===== config.mk =====
export PLATFORM = asap7
export DESIGN_NAME = load_use_hazard_ctrl
export DESIGN_NICKNAME = d
export VERILOG_FILES = /design/src/rtl/load_use_hazard_ctrl_pkg.sv /design/src/rtl/load_use_hazard_ctrl_scoreboard.sv /design/src/rtl/load_use_hazard_ctrl.sv
export SDC_FILE = /design/constraint.sdc
export NUM_CORES = 1
export LEC_CHECK = 0
export ABC_CLOCK_PERIOD_IN_PS = 430
export BUFFER_PORTS_ARGS = -buffer_cell BUFx3_ASAP7_75t_R
export CAP_MARGIN = 15
export CORE_MARGIN = 1
export CORE_UTILIZATION = 40
export CORNER = TC
export DETAILED_ROUTE_END_ITERATION = 7
export PLACE_DENSITY = 0.6
export SLEW_MARGIN = 20
export SYNTH_ARGS = -nofsm -noshare
export SYNTH_HDL_FRONTEND = slang
export SYNTH_SLANG_ARGS = --single-unit

===== constraint.sdc =====
# times in ps, capacitances in fF
create_clock -name clk -period 430 [get_ports clk]
set_input_delay 21.5 -clock clk [delete_from_list [all_inputs] [get_ports clk]]
set_output_delay 21.5 -clock clk [all_outputs]
set_load 1 [all_outputs]

===== src/rtl/load_use_hazard_ctrl_pkg.sv =====
// Shared widths, tuning constants, FSM encoding and age-queue entry type for the
// load-use interlock. The forwarding unit takes REG_ADDR_W from here too.
package load_use_hazard_ctrl_pkg;

   localparam int REG_ADDR_W  = 4;
   localparam int OP3_ADDR_W  = 3;
   localparam int NUM_REGS    = 16;
   localparam int LOAD_LAT    = 2;
   localparam int MAX_STALL   = 15;
   localparam int STALL_CNT_W = 4;
   localparam int PERF_CNT_W  = 16;

   typedef enum logic [1:0] {
      LUH_RUN   = 2'd0,
      LUH_STALL = 2'd1,
      LUH_ERR   = 2'd2
   } luh_state_e;

   typedef struct packed {
      logic                  vld;
      logic [REG_ADDR_W-1:0] addr;
   } age_ent_t;

   function automatic logic [NUM_REGS-1:0] reg_bit(input logic [REG_ADDR_W-1:0] addr);
      return NUM_REGS'(1) << addr;
   endfunction

endpackage


===== src/rtl/load_use_hazard_ctrl_scoreboard.sv =====
// Pending-load bit per architectural register; one-cycle update, set beats clear.
// No backpressure: set/clear/clear-all are accepted every cycle.
module luh_scoreboard
   import load_use_hazard_ctrl_pkg::*;
(
   input  logic                  clk,
   input  logic                  rst_n,
   input  logic                  set_en,
   input  logic [REG_ADDR_W-1:0] set_addr,
   input  logic                  clr_en,
   input  logic [REG_ADDR_W-1:0] clr_addr,
   input  logic                  clr_all,
   output logic [NUM_REGS-1:0]   pending
);

   logic [NUM_REGS-1:0] pending_q;
   logic [NUM_REGS-1:0] pending_d;

   // Set is applied last so a load re-issuing on its predecessor's WB cycle stays pending.
   always_comb begin
      pending_d = pending_q;
      if (clr_all) begin
         pending_d = '0;
      end
      if (clr_en) begin
         pending_d = pending_d & ~reg_bit(clr_addr);
      end
      if (set_en) begin
         pending_d = pending_d | reg_bit(set_addr);
      end
   end

   always_ff @(posedge clk or negedge rst_n) begin
      if (!rst_n) begin
         pending_q <= '0;
      end else begin
         pending_q <= pending_d;
      end
   end

   assign pending = pending_q;

endmodule


===== src/rtl/load_use_hazard_ctrl.sv =====
// Load-use interlock: zero-latency stall/bubble on collision with an in-flight load; the
// stall is the backpressure it applies to IF/ID. Optional LUH_PERF_CNT_EN adds perf_stall_cnt.
module load_use_hazard_ctrl
   import load_use_hazard_ctrl_pkg::*;
(
   input  logic                  clk,
   input  logic                  rst_n,
   input  logic                  id_valid,
   input  logic [REG_ADDR_W-1:0] id_op1_addr,
   input  logic                  id_op1_use,
   input  logic [REG_ADDR_W-1:0] id_op2_addr,
   input  logic                  id_op2_use,
   input  logic [OP3_ADDR_W-1:0] id_op3_addr,
   input  logic                  id_op3_use,
   input  logic [REG_ADDR_W-1:0] id_dst_addr,
   input  logic                  id_reg_wr_en,
   input  logic                  id_load,
   input  logic                  wb_reg_wr_en,
   input  logic [REG_ADDR_W-1:0] wb_dst_addr,
   input  logic                  wb_load,
   input  logic                  flush,
   output logic                  stall_ifid,
   output logic                  bubble_ex,
   output logic [NUM_REGS-1:0]   pending_mask,
`ifdef LUH_PERF_CNT_EN
   output logic [PERF_CNT_W-1:0] perf_stall_cnt,
`endif
   output logic                  hazard_err
);

   localparam logic [STALL_CNT_W-1:0] STALL_LAST = STALL_CNT_W'(MAX_STALL - 1);
   localparam logic [STALL_CNT_W-1:0] STALL_SAT  = '1;

   luh_state_e             state_q, state_d;
   logic [STALL_CNT_W-1:0] stall_cnt_q, stall_cnt_d;
   logic                   err_q, err_d;
   age_ent_t               age_q [LOAD_LAT];
   age_ent_t               age_d [LOAD_LAT];
   age_ent_t               due_q, due_d;

   logic                   wb_fwd;
   logic [NUM_REGS-1:0]    wb_mask;
   logic [NUM_REGS-1:0]    live_mask;
   logic                   src_hit;
   logic                   hit;
   logic                   issue;
   logic                   lost_wb;
   logic                   clr_all;

   // A load writing back this cycle is forwarded, so its register no longer blocks ID.
   always_comb begin
      wb_fwd    = wb_reg_wr_en & wb_load;
      wb_mask   = wb_fwd ? reg_bit(wb_dst_addr) : '0;
      live_mask = pending_mask & ~wb_mask;
      src_hit   = (id_op1_use   & live_mask[id_op1_addr])
                | (id_op2_use   & live_mask[id_op2_addr])
                | (id_op3_use   & live_mask[REG_ADDR_W'(id_op3_addr)])
                | (id_reg_wr_en & live_mask[id_dst_addr]);
      hit       = id_valid & ~flush & src_hit;
      issue     = id_valid & id_load & id_reg_wr_en & ~hit & ~flush;
   end

   assign stall_ifid = hit & (state_q != LUH_ERR);
   assign bubble_ex  = stall_ifid;
   assign hazard_err = err_q;

   luh_scoreboard u_scoreboard (
      .clk      (clk),
      .rst_n    (rst_n),
      .set_en   (issue),
      .set_addr (id_dst_addr),
      .clr_en   (wb_fwd),
      .clr_addr (wb_dst_addr),
      .clr_all  (clr_all),
      .pending  (pending_mask)
   );

   // Each issued load walks the queue; after the last slot it sits in due_q during the
   // cycle its writeback must arrive, and a miss there means the WB was lost.
   always_comb begin
      age_d[0] = '{vld: issue, addr: id_dst_addr};
      for (int i = 1; i < LOAD_LAT; i++) begin
         age_d[i] = age_q[i-1];
      end
      due_d   = age_q[LOAD_LAT-1];
      lost_wb = due_q.vld & ~(wb_fwd & (wb_dst_addr == due_q.addr));
   end

   always_ff @(posedge clk or negedge rst_n) begin
      if (!rst_n) begin
         for (int i = 0; i < LOAD_LAT; i++) begin
            age_q[i] <= '0;
         end
         due_q <= '0;
      end else begin
         for (int i = 0; i < LOAD_LAT; i++) begin
            age_q[i] <= age_d[i];
         end
         due_q <= due_d;
      end
   end

   always_comb begin
      state_d     = state_q;
      stall_cnt_d = stall_cnt_q;
      clr_all     = 1'b0;
      err_d       = err_q | lost_wb;
      case (state_q)
         LUH_RUN: begin
            stall_cnt_d = '0;
            if (hit) begin
               state_d = LUH_STALL;
            end
         end
         LUH_STALL: begin
            if (!hit) begin
               state_d     = LUH_RUN;
               stall_cnt_d = '0;
            end else if (stall_cnt_q == STALL_LAST) begin
               // Stall has run past its limit: drop every pending bit to break the deadlock.
               state_d     = LUH_ERR;
               stall_cnt_d = stall_cnt_q + 1'b1;
               clr_all     = 1'b1;
               err_d       = 1'b1;
            end else if (stall_cnt_q != STALL_SAT) begin
               stall_cnt_d = stall_cnt_q + 1'b1;
            end
         end
         LUH_ERR: begin
            state_d     = LUH_RUN;
            stall_cnt_d = '0;
         end
         default: begin
            state_d     = LUH_RUN;
            stall_cnt_d = '0;
         end
      endcase
   end

   always_ff @(posedge clk or negedge rst_n) begin
      if (!rst_n) begin
         state_q     <= LUH_RUN;
         stall_cnt_q <= '0;
         err_q       <= 1'b0;
      end else begin
         state_q     <= state_d;
         stall_cnt_q <= stall_cnt_d;
         err_q       <= err_d;
      end
   end

`ifdef LUH_PERF_CNT_EN
   logic [PERF_CNT_W-1:0] perf_q, perf_d;

   always_comb begin
      perf_d = perf_q + PERF_CNT_W'(stall_ifid);
   end

   always_ff @(posedge clk or negedge rst_n) begin
      if (!rst_n) begin
         perf_q <= '0;
      end else begin
         perf_q <= perf_d;
      end
   end

   assign perf_stall_cnt = perf_q;
`endif

endmodule

==> summary.md, run 1 <==
| Metric | Value |
|---|---|
| Synthesized area per cell | 0.1308 sq um |
| Core area | 96.58 sq um |
| Width of the die | 11.97 microns |
| Post-synthesis cell count | 304 |
| Ports | 49 |
| Syn-to-layout area delta | 20.53% |
| Post-CTS sizing | 0 |
| Top cells by area, synth | DFFASRHQNx1 36%, AO32x1 8.5%, INVx1 5.9%, AND2x2 5.7%, NOR2x1 4.8% |
| Final setup TNS | 0 ps |
| Via density | 7.180 |
| Warnings, synthesis | 1 |
| Crit Reg-Reg Endpoint | u_scoreboard.pending[13] |
| First-pass GRT wire length | 1483 microns |
| Post-synth top area share | 0.3623 |
| Number of max-cap violations | 0 |
| Grt ovf | 0 |
| Hold-fix buffers, CTS | 10 |
| Hold Path Class | in -> reg |
| Fmax | 2417 MHz |
| Htree depth | 2 |
| Maximum VDD drop | 1.273 mV |
| Post-CTS Setup Bufs | 0 |
| Total die area | 143.3 sq um |
| Netlist cell types | 37 |
| Worst Path Max Fanout | 9 |
| PortBufs | 48 |
| # setup viols final | 0 |
| # clock sinks | 38 |
| Pwr dens | 4803 nW/um^2 |
| Yosys reg bits | 38 |
| CTS Buf Count | 5 |
| R2r setup slk | 81 ps |
| Critical Path RT | 409 ps |
| Clock slew at reported path FFs | 35 ps |
| Startpoint Class | register |
| Tcrit/Tclk final | 0.9623 |
| Row count | 36 |
| CTS tree | built |
| Count of pins over their slew limit | 0 |
| Root Buffer Master | BUFx2 |
| Reg2reg path depth | 8 |
| Clock Latency Late Sink | 54 ps |
| Tmin final | 413.8 ps |
| Critical path class | reg -> out |
| Net count, final | 423 |
| Synth Cell Area | 39.76 sq um |
| GP Congestion | 0.5948 |
| M4 WL | 103 microns |
| Routed Antenna Nets | 0 |
| Dpl hpwl | 746.1 microns |
| Worst Max-Slew Pin Slew | 170.1 ps |
| Total GRT Usage | 0.08249 |
| Final hold violation count | 0 |
| Unrepaired setup endpoints after global routing | no |
| Register area share after synthesis | 0.3623 |
| Fill cells | 522 |
| Initial Util | 0.4117 |
| WL M2 | 361 microns |
| Final wirelength | 950 microns |
| DRC errors left | 0 |
| Reg2reg start | u_scoreboard.pending[7] |
| Leak | 34.45 nW |
| Deepest clock path buffer count | 2 |
| Largest net degree at the start of global routing | 39 |
| Vias in the first global route | 2984 |
| Pre-antenna DRT Iters | 6 |
| Outcome | completed |
| Dominant cell type by area after synthesis | DFFASRHQNx1 |
| ANT cells | 0 |
| DR vias | 3346 |
| M3 wire len | 453 microns |
| Die H | 11.97 microns |
| Most common cell after layout, fill and taps aside | INVx1 |
| Max-slew headroom | 0.4684 |
| Layout cell share with drive strength beyond 1 | 0.3173 |
| DR iter-0 viols | 164 |
| Crit. End Element | primary output |
| Commonest cells after routing, fill and taps aside | 54 x INVx1, 48 x BUFx3, 38 x DFFASRHQNx1, 38 x TIEHIx1, 29 x AO32x1 |
| Clock skew | 5.969 ps |
| Total power | 0.2302 mW |
| Crit path to | stall_ifid |
| CP Data Arrival Time | 392 ps |
| CP startpoint | u_scoreboard.pending[8] |
| WL/cell | 2.039 microns |
report_power, final:
part | switching, mW | internal [mW] | total [mW]
logic | 0.0422 | 0.0383 | 0.0805
clock network | 0.0346 | 0.0215 | 0.0562
registers | 0.00464 | 0.0888 | 0.0934
worst max-delay path: stages (launching register included):
cell and delay [ps]:
DFFASRHQNx1 84, OR3x1 37, INVx1 9, AO221x1 24, AO21x1 16, AND5x1 44, AOI211x1 35, NAND2x1 36
OA211x2 35, BUFx3 18
layer usage:
layer	track usage	vias to the layer above	part of all wire
M4	0.02272	32	0.11
M1	-	1253	-
M5	0.02174	0	0.034
M3	0.1623	236	0.48
M7	0	-	0
M2	0.1971	1825	0.38
M6	0	0	0
cell type report:
type | instances | area (sq um) | area share
Sequential cell | 38 | 14.41 | 0.3006
Timing Repair Buffer | 58 | 4.928 | 0.1028
Tie cell | 38 | 1.662 | 0.03468
Inverter | 54 | 2.362 | 0.04929
Clock buffer | 6 | 0.5395 | 0.01126
Clock inverter | 2 | 0.1458 | 0.003042
Multi-Input combinational cell | 198 | 21.78 | 0.4545
Tap cell | 72 | 2.100 | 0.04381
Yosys cell counts:
master and n:
AND2x2 26, AND2x4 1, AND3x1 10, AND4x1 4
AND5x1 2, AND5x2 1, AO21x1 13, AO221x1 9
AO22x1 1, AO22x2 2, AO32x1 29, AO32x2 5
AOI211x1 5, AOI21x1 2, AOI22x1 2, BUFx2 10
BUFx6f 3, DFFASRHQNx1 38, INVx1 54, NAND2x1 8
NAND2x2 1, NAND3x1 1, NAND3x2 1, NOR2x1 22
NOR3x1 1, OA211x2 7, OA21x2 7, OA31x2 2
OAI21x1 5, OAI22x1 1, OR2x2 3, OR2x6 1
OR3x1 9, OR4x1 9, OR5x1 6, TIEHIx1 1
XOR2x2 2
kinds of logic after synthesis:
group / share of synthesized area
AND/OR/NAND/NOR: 0.2629
AO/OA/AOI/OAI: 0.2769
XOR/XNOR: 0.008067
buffers and inverters: 0.08874
flip-flops: 0.3623
other: 0.001100
metrics by stage:
step	worst slack (ps)	instances	hold WS [ps]	util	cell area (sq um)
2_1_floorplan	86.91	341	0.3373	-	41.38
3_3_place_gp	53.54	448	33.18	0.4816	46.51
3_5_place_dp	51.47	448	33.31	0.4816	46.51
4_1_cts	16.48	466	1.727	0.4962	47.92
5_1_grt	2.149	466	0.7936	0.4962	47.92
6_report	16.21	466	2.359	0.4962	47.92
worst min-delay path by stage:
stage                   startpoint          to  slack (ps)  depth (start not counted)
finish                    id_valid  state_q[0]           2                          3
CTS                       id_valid  state_q[0]           2                          3
global route              id_valid  state_q[0]         0.8                          3
global placement    id_dst_addr[3]    age_d[3]          33                          1
floorplan                    rst_n    age_d[0]         0.3                          0
detailed placement  id_dst_addr[3]    age_d[3]          33                          1
registers in the layout, indices dropped and copies added (netlist names):
name                  flops
state_q                   2
u_scoreboard.pending     16
stall_cnt_q               4
age_q                     5
hazard_err                1
due_q                     5
age_d                     5
(Power assumes the default switching activity.)
==> inputs of run 2 (changes only) <==
--- a/config.mk
+++ b/config.mk
@@ -9,10 +9,10 @@
 export BUFFER_PORTS_ARGS = -buffer_cell BUFx3_ASAP7_75t_R
 export CAP_MARGIN = 15
 export CORE_MARGIN = 1
-export CORE_UTILIZATION = 40
+export CORE_UTILIZATION = 35
 export CORNER = TC
 export DETAILED_ROUTE_END_ITERATION = 7
-export PLACE_DENSITY = 0.6
+export PLACE_DENSITY = 0.54
 export SLEW_MARGIN = 20
 export SYNTH_ARGS = -nofsm -noshare
 export SYNTH_HDL_FRONTEND = slang
==> run 2 against run 1 <==
Combinational power increased by 3.7%. Critical path depth unchanged. Register-to-register slack got worse by 3 ps. Routed wire length increased by 6.0%. First-iteration DRC count decreased by 51%. Non-clock buffer count increased by 7. Final area increased by 1.4%. Worst hold slack improved by 5.3 ps. Via count increased by 2.1%. Die area increased by 12%. Setup slack improved by 4.5 ps. Core utilization decreased by 6.0 points.
==> summary.md, run 2 (same netlist as run 1, synthesis figures left out) <==
| Metric | Value |
|---|---|
| Tcrit/Tclk final | 0.9519 (-0.01045) |
| Core area | 111.5 sq um (+15%) |
| Row count | 39 (+8.3%) |
| Startpoint Class | register |
| Critical path class | reg -> out |
| Final WS setup | 20.70 ps (+4.495 ps) |
| First-pass GRT wire length | 1582 microns (+6.7%) |
| DRC errors left | 0 (unchanged) |
| Syn-to-layout area delta | 22.18% |
| Width of the die | 12.66 microns (+5.8%) |
| Largest net degree at the start of global routing | 39 (unchanged) |
| Routed Antenna Nets | 0 (unchanged) |
| GP Congestion | 0.5841 (-1.8%) |
| Crit. End Element | primary output |
| Crit path max-delay family | compound AO/OA/AOI/OAI gates |
| # clock sinks | 38 (unchanged) |
| Critical Path RT | 409 ps (about the same) |
| Clock slew at reported path FFs | 40 ps (+5 ps) |
| Worst Path Max Fanout | 9 (unchanged) |
| Placed cell count | 454 (+1.3%) |
| Number of max-cap violations | 0 (unchanged) |
| Net count, final | 430 (+1.7%) |
| Die H | 12.66 microns (+5.8%) |
| Max reg flops | 16 (unchanged) |
| Unrepaired setup endpoints after global routing | no |
| Final wirelength | 1007 microns (+6.0%) |
| Maximum VDD drop | 1.449 mV (+14%) |
| Pre-antenna DRT Iters | 4 (-2) |
| Grt ovf | 0 (unchanged) |
| DR vias | 3416 (+2.1%) |
| Hold Path Class | in -> reg |
| Dpl hpwl | 780.6 microns (+4.6%) |
| Total die area | 160.2 sq um (+12%) |
| Leak | 34.94 nW (+1.4%) |
| Max-slew headroom | 0.4674 (-0.0009660) |
| Count of pins over their slew limit | 0 (unchanged) |
| ANT cells | 0 (unchanged) |
| Total GRT Usage | 0.07672 (-0.005772) |
| Crit-path cells | INVx1 > AND2x2 > AO221x1 > OA211x2 > OAI21x1 > AND5x2 > NAND2x1 > OA211x2 > BUFx3 |
| Root Buffer Master | BUFx2 |
| Commonest cells after routing, fill and taps aside | 54 x INVx1, 51 x BUFx3, 38 x DFFASRHQNx1, 38 x TIEHIx1, 29 x AO32x1 |
| Final hold violation count | 0 (unchanged) |
| PortBufs | 48 (unchanged) |
| Worst slack, placed | 49.92 ps (-1.543 ps) |
| Clock skew | 6.060 ps (+0.09104 ps) |
| WL/cell | 2.102 microns (+3.1%) |
| Initial Util | 0.3568 (-0.05494) |
| Biggest cell delay along the critical path | 72 ps (-12 ps) |
| Fmax | 2443 MHz (+1.1%) |
| Outcome | completed |
| Pwr dens | 4730 nW/um^2 (-1.5%) |
| Post-Layout Cell Count | 479 (+2.8%) |
| Most common cell after layout, fill and taps aside | INVx1 |
| Slowest cell on crit path | DFFASRHQNx1 |
| # setup viols final | 0 (unchanged) |
| Ports | 49 (unchanged) |
| Clock Latency Late Sink | 56 ps (+2 ps) |
| Critical path buffers and inverters | 2 (unchanged) |
| Tmin final | 409.3 ps (-4.495 ps) |
| DR iter-0 viols | 81 (-51%) |
| Worst Max-Slew Pin Slew | 170.4 ps (+0.3093 ps) |
| Final setup TNS | 0 ps (unchanged) |
| Layout cell share with drive strength beyond 1 | 0.3292 (+0.01192) |
| CTS Buf Count | 5 (unchanged) |
| Vias in the first global route | 3093 (+3.7%) |
| CTS tree | built |
| Deepest clock path buffer count | 2 (unchanged) |
| CP Data Arrival Time | 388 ps (-4 ps) |
| Htree depth | 2 (unchanged) |
| CP dominant cell by count | OA211x2 |
| Post-Route Utilization | 0.4359 (-0.06033) |
| Total power | 0.2298 mW (-0.17%) |
| Via density | 7.132 (-0.68%) |
-- run 2: layout make-up --
type | instances | area [sq um]
multi-input cells | 198 | 21.78
clock buffers | 5 | 0.3645
tie cells | 38 | 1.662
flip-flops and latches | 38 | 14.41
fillers | 614 | 62.87
inverters | 54 | 2.362
well taps | 78 | 2.274
clock inverters | 3 | 0.2479
repair buffers | 65 | 5.482
-- run 2: final timing paths --
check | start | to | slack [ps] | depth (start not counted)
setup / recovery | u_scoreboard.pending[5] | stall_ifid | 21 | 9
hold / removal | id_dst_addr[1] | age_d[1] | 8 | 3
setup reg to reg | u_scoreboard.pending[5] | u_scoreboard.pending[13] | 77 | 9
hold reg to reg | age_d[0] | age_q[0] | 38 | 1
max in group asynchronous | rst_n | u_scoreboard.pending[3] | 369 | 3
min in group asynchronous | rst_n | age_d[2] | 19 | 3
-- run 2: metrics by stage --
stage / hold WS, ps / area, sq um
final: 7.657 / 48.58
after global routing: 5.012 / 48.58
after CTS: 0.3237 / 48.17
after detailed placement: 33.08 / 46.69
after global placement: 33.24 / 46.69
after floorplan: 0.3373 / 41.38
-- run 2: per-layer routing --
layer,wire (microns),vias to the layer above,global-route usage
M1,-,1267,-
M2,394,1881,0.1825
M3,475,234,0.1467
M4,105,34,0.02258
M5,32,0,0.02484
M6,0,0,0
M7,0,-,0
-- run 2: report_power, final --
| group | switching, mW | total [mW] | internal, mW |
|---|---|---|---|
| sequential | 0.00467 | 0.0934 | 0.0887 |
| combinational | 0.0432 | 0.0835 | 0.0403 |
| clock | 0.0378 | 0.0529 | 0.0151 |
| total | 0.0857 | 0.230 | 0.144 |
-- run 2: worst reg2reg max path, stage by stage, from the launching register on --
cell         delay, ps
DFFASRHQNx1         72
INVx1               24
AND2x2              25
AO221x1             26
OA211x2             35
AO21x1              25
AOI211x1            37
BUFx3               31
AND2x4              29
AO32x2              33
-- run 2: repair_timing --
action	4_1_cts	5_1_grt
setup endpoints to repair	0	2
gates resized for setup	0	0
hold buffers	12	2
hold endpoints to repair	43	2
setup buffers	0	3
